**src/rtl/eth_pcs_rx_block_sync_mlane.sv**
```systemverilog
// ---------------------------------------------------------------------------
// eth_pcs_rx_block_sync_mlane
// Multi-lane 64b/66b block-lock engine for the RX PCS. Each lane runs its own
// lock FSM (HUNT / LOCKED / WAIT) on the 2-bit sync header. Every slip is
// followed by a settle period so that the gearbox can realign before headers
// are judged again.
//
// Ports:
//   i_clk          clock
//   i_reset_n      synchronous active-low reset
//   i_valid        per-lane header-valid strobe
//   i_sync_hdr     lane l header at bits [l*W_SYNC +: W_SYNC]
//   i_clr_stat     clears o_lock_lost and o_bad_hdr_cnt
//   o_rx_lock      per-lane block lock (registered)
//   o_slip         per-lane one-beat slip request to gearbox
//   o_all_lock     AND of o_rx_lock
//   o_lock_lost    sticky: lane went from LOCKED to unlocked
//   o_bad_hdr_cnt  per-lane saturating count of invalid headers while LOCKED
// ---------------------------------------------------------------------------
module eth_pcs_rx_block_sync_mlane #(
    parameter int N_LANES        = 4,
    parameter int SH_CNT_MAX     = 64,
    parameter int SH_INVALID_MAX = 16,
    parameter int SLIP_WAIT      = 8,
    parameter int W_ERR_CNT      = 8,
    localparam int W_SYNC        = 2
) (
    input  logic                           i_clk,
    input  logic                           i_reset_n,
    input  logic [N_LANES-1:0]             i_valid,
    input  logic [N_LANES*W_SYNC-1:0]      i_sync_hdr,
    input  logic                           i_clr_stat,
    output logic [N_LANES-1:0]             o_rx_lock,
    output logic [N_LANES-1:0]             o_slip,
    output logic                           o_all_lock,
    output logic [N_LANES-1:0]             o_lock_lost,
    output logic [N_LANES*W_ERR_CNT-1:0]   o_bad_hdr_cnt
);

    localparam logic [W_SYNC-1:0] SYNC_CTRL = 2'b10;
    localparam logic [W_SYNC-1:0] SYNC_DATA = 2'b01;

    localparam int SH_W   = $clog2(SH_CNT_MAX);
    localparam int INV_W  = $clog2(SH_INVALID_MAX + 1);
    localparam int WAIT_W = (SLIP_WAIT < 1) ? 1 : $clog2(SLIP_WAIT + 1);

    typedef enum logic [1:0] {
        ST_HUNT   = 2'd0,
        ST_LOCKED = 2'd1,
        ST_WAIT   = 2'd2
    } lane_state_t;

    for (genvar l = 0; l < N_LANES; l++) begin : g_lane
        lane_state_t            state_r;
        logic [SH_W-1:0]        sh_cnt_r;
        logic [INV_W-1:0]       inval_cnt_r;
        logic [WAIT_W-1:0]      wait_cnt_r;
        logic                   lock_r;
        logic                   lost_r;
        logic [W_ERR_CNT-1:0]   bad_cnt_r;

        logic [W_SYNC-1:0]      hdr_s;
        logic                   hdr_ok_s;
        logic                   beat_s;
        logic                   last_inval_s;
        logic                   win_end_s;
        logic                   slip_s;
        logic                   bad_inc_s;
        logic                   lost_set_s;

        // Header classification and combinational slip decision for this lane.
        always_comb begin
            hdr_s        = i_sync_hdr[l*W_SYNC +: W_SYNC];
            hdr_ok_s     = (hdr_s == SYNC_CTRL) || (hdr_s == SYNC_DATA);
            beat_s       = i_valid[l];
            last_inval_s = (inval_cnt_r == INV_W'(SH_INVALID_MAX - 1));
            win_end_s    = (sh_cnt_r == SH_W'(SH_CNT_MAX - 1));
            slip_s       = 1'b0;
            // Gated by reset so a lane caught mid-lock never slips while held in reset.
            case (state_r)
                ST_HUNT:   slip_s = i_reset_n & beat_s & ~hdr_ok_s;
                ST_LOCKED: slip_s = i_reset_n & beat_s & ~hdr_ok_s & last_inval_s;
                default:   slip_s = 1'b0;
            endcase
            bad_inc_s  = beat_s & ~hdr_ok_s & (state_r == ST_LOCKED);
            lost_set_s = slip_s & (state_r == ST_LOCKED);
        end

        // Lane lock FSM with its counters and the registered lock flag.
        always_ff @(posedge i_clk) begin
            if (!i_reset_n) begin
                state_r     <= ST_HUNT;
                sh_cnt_r    <= '0;
                inval_cnt_r <= '0;
                wait_cnt_r  <= '0;
                lock_r      <= 1'b0;
            end else if (beat_s) begin
                case (state_r)
                    ST_HUNT: begin
                        if (!hdr_ok_s) begin
                            sh_cnt_r <= '0;
                            if (SLIP_WAIT > 0) begin
                                state_r    <= ST_WAIT;
                                wait_cnt_r <= WAIT_W'(SLIP_WAIT);
                            end
                        end else if (win_end_s) begin
                            state_r     <= ST_LOCKED;
                            lock_r      <= 1'b1;
                            sh_cnt_r    <= '0;
                            inval_cnt_r <= '0;
                        end else begin
                            sh_cnt_r <= sh_cnt_r + SH_W'(1);
                        end
                    end
                    ST_WAIT: begin
                        wait_cnt_r <= wait_cnt_r - WAIT_W'(1);
                        if (wait_cnt_r == WAIT_W'(1)) begin
                            state_r <= ST_HUNT;
                        end
                    end
                    ST_LOCKED: begin
                        // Losing lock takes priority over a window closing on the same beat.
                        if (slip_s) begin
                            state_r     <= (SLIP_WAIT > 0) ? ST_WAIT : ST_HUNT;
                            wait_cnt_r  <= WAIT_W'(SLIP_WAIT);
                            sh_cnt_r    <= '0;
                            inval_cnt_r <= '0;
                            lock_r      <= 1'b0;
                        end else if (win_end_s) begin
                            sh_cnt_r    <= '0;
                            inval_cnt_r <= '0;
                        end else begin
                            sh_cnt_r <= sh_cnt_r + SH_W'(1);
                            if (!hdr_ok_s) begin
                                inval_cnt_r <= inval_cnt_r + INV_W'(1);
                            end
                        end
                    end
                    default: begin
                        state_r <= ST_HUNT;
                        lock_r  <= 1'b0;
                    end
                endcase
            end
        end

        // Statistics: a clear landing with an event keeps that event.
        always_ff @(posedge i_clk) begin
            if (!i_reset_n) begin
                lost_r    <= 1'b0;
                bad_cnt_r <= '0;
            end else if (i_clr_stat) begin
                lost_r    <= lost_set_s;
                bad_cnt_r <= {{(W_ERR_CNT-1){1'b0}}, bad_inc_s};
            end else begin
                if (lost_set_s) begin
                    lost_r <= 1'b1;
                end
                if (bad_inc_s && (bad_cnt_r != {W_ERR_CNT{1'b1}})) begin
                    bad_cnt_r <= bad_cnt_r + W_ERR_CNT'(1);
                end
            end
        end

        assign o_rx_lock[l]                          = lock_r;
        assign o_slip[l]                             = slip_s;
        assign o_lock_lost[l]                        = lost_r;
        assign o_bad_hdr_cnt[l*W_ERR_CNT +: W_ERR_CNT] = bad_cnt_r;
    end

    assign o_all_lock = &o_rx_lock;

endmodule

```
**config.mk**
```make
export PLATFORM = ihp-sg13g2
export DESIGN_NAME = eth_pcs_rx_block_sync_mlane
export DESIGN_NICKNAME = d
export VERILOG_FILES = /design/src/rtl/eth_pcs_rx_block_sync_mlane.sv
export SDC_FILE = /design/constraint.sdc
export NUM_CORES = 1
export LEC_CHECK = 0
export BUFFER_PORTS_ARGS = -buffer_cell sg13g2_buf_2
export CAP_MARGIN = 25
export CORE_ASPECT_RATIO = 2
export CORE_MARGIN = 20
export CORE_UTILIZATION = 60
export DETAILED_ROUTE_END_ITERATION = 8
export GPL_TIMING_DRIVEN = 1
export PLACE_DENSITY = 0.83
export SYNTH_ARGS = -nofsm -noshare
export SYNTH_HDL_FRONTEND = slang
export SYNTH_SLANG_ARGS = --single-unit
export TNS_END_PERCENT = 30
```
**constraint.sdc**
```tcl
create_clock -name i_clk -period 1.5 [get_ports i_clk]
set_clock_uncertainty 0.15 [all_clocks]
set_input_delay 0 -clock i_clk [delete_from_list [all_inputs] [get_ports i_clk]]
set_output_delay 0 -clock i_clk [all_outputs]
set_load 0.01 [all_outputs]
```
# Word level (Yosys, flattened, before mapping)
# Cells that the tools add are included.
op_classes:
  addsub: 16
  mux: 108
  bitwise: 33
  eq_ne: 60
  n_reduce_logical: 50
ops:
  columns: ["operator", "n"]
  rows:
  - ["$mux 5", 20]
  - ["$mux 6", 12]
  - ["$pmux 4 s3", 4]
  - ["$pmux 6 s2", 4]
  - ["$ne 2x2->1 const B", 20]
  - ["$pmux 5 s2", 4]
  - ["$reduce_and 5->1", 8]
  - ["$reduce_and 4->1", 9]
  - ["$add 8x1->8 const B", 4]
  - ["$mux 2", 16]
  - ["$mux 4", 8]
  - ["$ne 8x8->1 const B", 4]
  - ["$mux 1", 28]
  - ["$add 6x1->6 const B", 4]
  - ["$and 1x1->1", 24]
  - ["$eq 6x6->1 const B", 4]
  - ["$pmux 2 s3", 4]
  - ["$reduce_bool 2->1", 12]
  - ["$add 5x1->5 const B", 4]
  - ["$eq 5x4->1 const B", 4]
  - ["$eq 2x1->1 const B", 8]
  - ["$eq 2x2->1 const B", 8]
  - ["$eq 4x1->1 const B", 4]
  - ["$ne 4x4->1 const B", 4]
  - ["11 further kinds", 46]
word_totals:
  wordCells: 299
  in_bits: 15
  register_bits: 108

# Depth between registers and ports, before layout
# Gate-level depths: netlist of the first run.
logic_depth:
  word_depth: 9
  depth_mapped: 7

# Least setup slack after synthesis of the first run
# OpenSTA, ideal clock, no wires.
synth_path:
  kind: "register to register"
  start: "register g_lane[3].state_r[1]"
  end: "register g_lane[3].bad_cnt_r[6]"
  t_arrival_ps: 1005
  period_less_slack_ps: 1279
  stages_incl_launch_ff: 8
  t_required_ps: 1227
  path_slack_ps: 221
  setup_ps: 123
  cell_sequence: "dfrbpq_1 -> buf_2 -> nor2b_1 -> and4_1 -> buf_8 -> and4_2 -> and3_1 -> nor3_2"
synth_between:
  elab_chain_cells: 3
synth_lines:
  columns: ["element", "line", "rtl"]
  rows:
  - ["start: declaration", "54", "lane_state_t state_r;"]
  - ["start signal: assignment", "124", "state_r <= (SLIP_WAIT > 0) ? ST_WAIT : ST_HUNT;"]
  - ["$eq 2x1->1", "85", "bad_inc_s = beat_s & ~hdr_ok_s & (state_r == ST_LOCKED);"]
  - ["$and 1x1->1", "85", null]
  - ["$logic_and 1x1->1", "159", "if (bad_inc_s && (bad_cnt_r != {W_ERR_CNT{1'b1}})) begin"]
  - ["end signal: assignment", "154", "bad_cnt_r <= {{(W_ERR_CNT-1){1'b0}}, bad_inc_s};"]
  - ["end signal: assignment", "160", "bad_cnt_r <= bad_cnt_r + W_ERR_CNT'(1);"]
  - ["end: declaration", "60", "logic [W_ERR_CNT-1:0] bad_cnt_r;"]
# No other way between the ends.
# A chain may end at the register's enable or synchronous reset.

# Worst setup path after layout of the first run
layout_path:
  start: "input port i_sync_hdr[4]"
  end: "output port o_slip[2]"
layout_between:
  elab_chain_cells: 6
layout_lines:
  columns: ["element", "line", "rtl"]
  rows:
  - ["start: declaration", "31", "input logic [N_LANES*W_SYNC-1:0] i_sync_hdr,"]
  - ["$eq 2x2->1 / $eq 2x1->1 (equally long branches)", "74", "hdr_ok_s = (hdr_s == SYNC_CTRL) || (hdr_s == SYNC_DATA);"]
  - ["$logic_or 1x1->1 (*)", "74", null]
  - ["$not 1->1 (*)", "81, 82", null]
  - ["$and 1x1->1 (*)", "81, 82", null]
  - ["$and 1x1->1", "82", "ST_LOCKED: slip_s = i_reset_n & beat_s & ~hdr_ok_s & last_inval_s;"]
  - ["$pmux 1 s2 (*)", "80", "case (state_r)"]
  - ["end: declaration", "34", "output logic [N_LANES-1:0] o_slip,"]
# Mark *: on every way between the ends. The rest lies on a longest branch, timed or not.

==> results_dict.tcl, run 1 <==
set metrics [dict create \
    global_route.usage.total 0.0883 \
    vias_in_the_first_global_route 5064 \
    drc_errors 0 \
    finish.utilization 0.742 \
    rsz0062_at_grt "true" \
    timing.final.setup_violations 0 \
    synth_common_cells "sg13g2_dfrbpq_1, sg13g2_nor2_1, sg13g2_o21ai_1, sg13g2_nand2_1, sg13g2_a21oi_1" \
    finalHoldViolCount 0 \
    grt_start_max_net_pins 17 \
    grtUsagemetal2 0.253 \
    fanout_violations 1 \
    power_density_nw_per_um2 518 \
    cts_tree "built" \
    tapcell.inserted 0 \
    cts_root_buf "sg13g2_buf_8" \
    grt_first_pass_wirelength_mm 32.0 \
    clock.fmax_mhz 696 \
    worst-setup-path-type "primary input to output pin" \
    rows 49 \
    max_slew_margin 0.877 \
    timing.critical_path.from_type "primary input" \
    maxCapViolations 0 \
    initial_util 0.621 \
    power.share.sequential 0.591 \
    wire_per_inst_um 22.1 \
    num-nets-final 905 \
    cp.required_ps 1350 \
    gpl.final_weighted_congestion 0.512 \
    drt-total-wl_mm 19.7 \
    area_delta_synth_final_pct 19.4 \
    failed_checks "fanout limit" \
    final_antenna_net_count 0 \
    dominantRegCellSynth "sg13g2_dfrbpq_1" \
    drt-vias-per-instance 6.00 \
    clk_pin_slew_ps 30 \
    total_gr_overflow 0 \
    core_area_um2 17700 \
    drt-initial-drc-count 260 \
    fin_crit_ps 1440 \
    globalRoute.busiestLayer "Metal2" \
    drv_slew 0 \
    synth_area_leaders "sg13g2_dfrbpq_1, sg13g2_nor2_1, sg13g2_o21ai_1" \
    synth.cell_area_um2 11000 \
    syn-instance-count 705 \
    routed-via-count 5353 \
    clock_power_share 0.356 \
    post-route-period-util 0.957 \
    finalNonFillerCells 892 \
    number_of_buffers_created_by_cts 17 \
    static-leakage-power_nw 360 \
    die-height_um 231 \
    metal4_usage_in_global_routing 0.00375 \
    antenna_cells 0 \
    dpl_hpwl_mm 15.0 \
    worst_ep_arrival_time_ps 1290 \
    tightestPinTransition_ps 309 \
    grt_util_metal3 0.111 \
    antenna_violations_before_repair 0 \
    top_level_ports 60 \
    synth.yosys.seq_area_share 0.481 \
    synth_cell_types 34 \
    buffers_from_clock_root_to_sink_at_most 2 \
    end_kind "output pin" \
    clkSinkCount 108 \
    mean_post_synth_cell_area_um2 15.6 \
    dpl.cell_count 850 \
    pwr-share-comb 0.053 \
    clkLatencyLatePin_ps 300 \
    vdd_ir_drop_max_v 0.00917 \
    net_switching_power_figure_mw 1.08 \
    worstHoldPathType "primary input to flop" \
    synth.top_cell.area_share 0.481 \
    die_area_um2 31400 \
    clock_tree.htree_level_count 4 \
    drt-pass1-iter-count 4 \
    cell_internal_pwr_mw 5.72 \
    layout-drive-gt1-share 0.102 \
    yosysWarningCount 1 \
    crit_fanout 3 \
    ys_ff_latch 108 \
    dieWidth_um 136 \
    port_buffers 59 \
    fillCellCount 783 \
    outcome "finished with violations" \
    yosysMostFrequentCell "sg13g2_dfrbpq_1" \
    synthDominantAreaCellType "sg13g2_dfrbpq_1" \
    switching_share 0.158 \
]
power by group through the flow:
stage	Combinational, mW	Sequential (mW)	Clock [mW]
after detailed placement	0.323	4.05	0
after floorplan	0.252	4.03	0
after global routing	0.404	4.02	2.57
after CTS	0.350	4.01	2.46
after global placement	0.314	4.05	0
final	0.362	4.01	2.42
per-stage QoR:
stage               power (mW)  TNS (ps)  area, µm²  hold slack [ps]  setup slack (ps)
global placement          4.36         0      12100             73.0               151
CTS                       6.82         0      13100             50.0              15.9
floorplan                 4.29         0      11800            -11.7               221
finish                    6.80         0      13100             76.3              64.0
detailed placement        4.37         0      12100             84.9               129
global route              6.99     -24.5      13100             65.2             -14.9
cell usage in the layout (no fill, tap or decap), types with 17 or more instances in the layout:
cell type	Yosys	layout
sg13g2_o21ai_1	57	57
sg13g2_xor2_1	31	31
sg13g2_buf_2	9	62
sg13g2_nand3_1	39	39
sg13g2_buf_1	35	34
sg13g2_nand4_1	19	19
sg13g2_a21oi_1	47	47
sg13g2_dfrbpq_1	108	105
sg13g2_nor2_1	84	84
sg13g2_nand2_1	53	53
sg13g2_nor2b_1	20	20
sg13g2_and2_1	17	17
sg13g2_tiehi	1	108
sg13g2_inv_1	31	34
sg13g2_nor3_1	25	25
critical path, stage by stage:
cell and delay, ps:
sg13g2_dlygate4sd3_1 360, sg13g2_buf_2 90, sg13g2_xnor2_1 130, sg13g2_dlygate4sd3_1 410
sg13g2_nand2_1 70, sg13g2_nor2_1 120, sg13g2_buf_2 110
sequential cells by signal (all words and copies together) (netlist names):
signal and flops:
g_lane.state_r 8, g_lane.lost_r 4, g_lane.sh_cnt_r 24, g_lane.inval_cnt_r 20, g_lane.wait_cnt_r 16, g_lane.lock_r 4, g_lane.bad_cnt_r 32
worst paths after layout:
path,from,to,slack [ps],cells past startpoint
worst max register to register,g_lane[1].state_r[1],g_lane[1].inval_cnt_r[2],100,6
worst max-delay path,i_sync_hdr[4],o_slip[2],60,7
worst min-delay path,i_sync_hdr[5],g_lane[2].lost_r,80,4
worst min register to register,g_lane[0].inval_cnt_r[4],g_lane[0].inval_cnt_r[4],120,1
metal layers:
metal	part of all wire	wire, µm
Metal2	0.58	11400
Metal3	0.36	7190
Metal5	0.00010	2
Metal4	0.056	1100
what timing repair did:
action                                  4_1_cts  5_1_grt
hold endpoints to repair                     65        0
setup buffers                                 0        7
endpoints found under the setup margin        0        5
hold buffers                                 14        0
gates resized for setup                       0        4
kinds of logic (layout without fill, tap and decap cells):
family,after synthesis,after routing,share of synthesized area
buffers and inverters,82,162,0.0576
multiplexers,6,6,0.00990
XOR/XNOR,45,45,0.0594
AND/OR/NAND/NOR,339,339,0.284
AO/OA/AOI/OAI,124,124,0.107
other,1,108,0.000660
flip-flops,108,108,0.481
cell type report:
type | count | area [µm²] | share of cell area
sequential | 108 | 5300 | 0.404
multi-input combinational | 514 | 5060 | 0.386
timing repair buffer | 110 | 1040 | 0.0791
tie | 108 | 784 | 0.0597
clock buffer | 17 | 749 | 0.0571
inverter | 31 | 171 | 0.0130
clock inverter | 4 | 21.8 | 0.00166
(Power assumes the default switching activity.)
==> inputs of run 2 (changes only) <==
--- a/config.mk
+++ b/config.mk
@@ -8,11 +8,13 @@
 export BUFFER_PORTS_ARGS = -buffer_cell sg13g2_buf_2
 export CAP_MARGIN = 25
 export CORE_ASPECT_RATIO = 2
-export CORE_MARGIN = 20
+export CORE_MARGIN = 24
 export CORE_UTILIZATION = 60
+export CTS_CLUSTER_DIAMETER = 30
 export DETAILED_ROUTE_END_ITERATION = 8
 export GPL_TIMING_DRIVEN = 1
 export PLACE_DENSITY = 0.83
+export SETUP_SLACK_MARGIN = 0.3
 export SYNTH_ARGS = -nofsm -noshare
 export SYNTH_HDL_FRONTEND = slang
 export SYNTH_SLANG_ARGS = --single-unit
==> run 2 against run 1 <==
- cell area up 7.7%
- first-iteration DRC count up 71%
- the run ends with hold timing, fanout limit unresolved
- largest cell class unchanged
- die area up 9.6%
- flip-flop and latch count unchanged
- critical path depth up 1
- clock power about the same
- combinational power up 21%
==> results_dict.tcl, run 2 (synthesized netlist as in run 1, its figures left out) <==
set metrics [dict create \
    outcome "finished with violations" \
    failed_checks "hold timing, fanout limit" \
    final_antenna_net_count 0 \
    worstHoldPathType "primary input to flop" \
    clock_power_share 0.351 \
    routed-via-count 5953 \
    final.setup.tns_ps 0 \
    critical-path-max-stage-delay_ps 460 \
    max_slew_margin 0.856 \
    pwr-share-comb 0.064 \
    timing.final.setup_violations 0 \
    gpl.final_weighted_congestion 0.524 \
    regMostFlops "g_lane.bad_cnt_r" \
    total_gr_overflow 0 \
    clk_pin_slew_ps 30 \
    cell_internal_pwr_mw 5.77 \
    pre_cts_ws_ps 96.4 \
    vias_in_the_first_global_route 5253 \
    power.share.sequential 0.585 \
    finalHoldViolCount 5 \
    fin_crit_ps 1280 \
    total_power_mw 6.87 \
    buffers_from_clock_root_to_sink_at_most 2 \
    worstPathCellList "buf_2 -> dlygate4sd3_1 -> nor2b_2 -> buf_1 -> and3_1 -> nand3_1 -> xor2_1 -> nor2_1" \
    post-route-period-util 0.851 \
    static-leakage-power_nw 326 \
    rows 49 \
    core_area_um2 17700 \
    worst-setup-path-type "primary input to flop" \
    cts_tree "built" \
    antenna_violations_before_repair 0 \
    clock_tree.htree_level_count 4 \
    final_common_cell "sg13g2_tiehi" \
    power_density_nw_per_um2 486 \
    clkSinkCount 108 \
    timing.reg2reg.setup_slack_ps 230 \
    maxCapViolations 0 \
    crit_fanout 6 \
    cp.required_ps 1520 \
    drt-pass1-iter-count 4 \
    placed_instance_area_um2 12000 \
    die-height_um 239 \
    dpl_hpwl_mm 15.6 \
    grt_first_pass_wirelength_mm 33.9 \
    tightestPinTransition_ps 362 \
    stdcell_area_um2 14100 \
    switching_share 0.161 \
    timing.critical_path.from_type "primary input" \
    clkLatencyLatePin_ps 300 \
    die_area_um2 34400 \
    dieWidth_um 144 \
    cts_root_buf "sg13g2_buf_8" \
    drc_errors 0 \
    antenna_cells 0 \
    top_level_ports 60 \
    drt-vias-per-instance 6.13 \
    top_regs "g_lane.bad_cnt_r: 32 flops, g_lane.sh_cnt_r: 24 flops, g_lane.inval_cnt_r: 20 flops" \
    wire_per_inst_um 24.2 \
    worst_ep_arrival_time_ps 1290 \
    port_buffers 59 \
    drt-initial-drc-count 445 \
    tapcell.inserted 0 \
    layout.cells.most_common_list "sg13g2_tiehi, sg13g2_buf_1, sg13g2_dfrbpq_1" \
    net_switching_power_figure_mw 1.10 \
    num-nets-final 984 \
    drt-total-wl_mm 23.5 \
    grt_start_max_net_pins 17 \
    number_of_buffers_created_by_cts 17 \
    critPathSlowestCell "sg13g2_dlygate4sd3_1" \
    initial_util 0.621 \
    global_route.usage.total 0.0862 \
    rsz0062_at_grt "true" \
    drv_slew 0 \
    largest_reg_flops 32 \
    fanout_violations 1 \
    hold_ws_ps -47.5 \
    area_delta_synth_final_pct 28.5 \
    clock.fmax_mhz 784 \
    layout-drive-gt1-share 0.183 \
    vdd_ir_drop_max_v 0.00847 \
    postLayoutSetupSlackWorst_ps 224 \
    end_kind "flop" \
]
-- run 2: worst max-delay path, delay by kind of cell --
| kind | cells | cell delay (ps) |
|---|---|---|
| XOR/XNOR | 1 | 120 |
| buffers and inverters | 3 | 620 |
| AND/OR/NAND/NOR | 4 | 550 |
-- run 2: layer usage --
layer	global-route usage	up-vias	part of all wire	routed length, µm
Metal5	0	-	0.000043	1
Metal1	-	2922	-	-
Metal4	0.0116	2	0.11	2500
Metal3	0.106	365	0.34	8090
Metal2	0.242	2664	0.55	12900
-- run 2: cell type report --
| type | instances | area (µm²) |
|---|---|---|
| multi-input combinational | 514 | 5250 |
| clock buffer | 17 | 749 |
| sequential | 108 | 5340 |
| inverter | 31 | 172 |
| timing repair buffer | 189 | 1810 |
| fill | 662 | 3570 |
| tie | 108 | 784 |
| clock inverter | 4 | 21.8 |
-- run 2: per-stage QoR --
step / std cells / hold WS [ps] / util
after floorplan: 812 / -11.7 / -
after global placement: 845 / 86.1 / 0.680
after detailed placement: 845 / 99.6 / 0.680
after CTS: 912 / -215 / 0.759
after global routing: 971 / -17.8 / 0.798
final: 971 / -47.5 / 0.798
-- run 2: worst paths after layout --
path,startpoint,end,cells past startpoint
min reg2reg,g_lane[1].inval_cnt_r[4],g_lane[1].inval_cnt_r[4],1
min,i_valid[3],g_lane[3].lost_r,4
max reg2reg,g_lane[1].sh_cnt_r[1],g_lane[1].inval_cnt_r[2],5
max,i_valid[1],g_lane[1].sh_cnt_r[5],8
-- run 2: power by group through the flow --
stage	Sequential (mW)	Clock, mW	Combinational, mW
global placement	4.05	0	0.310
global route	4.02	2.54	0.479
detailed placement	4.05	0	0.321
finish	4.02	2.41	0.437
floorplan	4.03	0	0.253
CTS	4.02	2.45	0.370
-- run 2: timing repair --
item                                   4_1_cts  5_1_grt
setup buffers                               30       50
gates resized for setup                     35       51
hold buffers                                16       10
pin swaps                                   21       40
endpoints found under the hold margin       58       39
setup endpoints to repair                   64       96
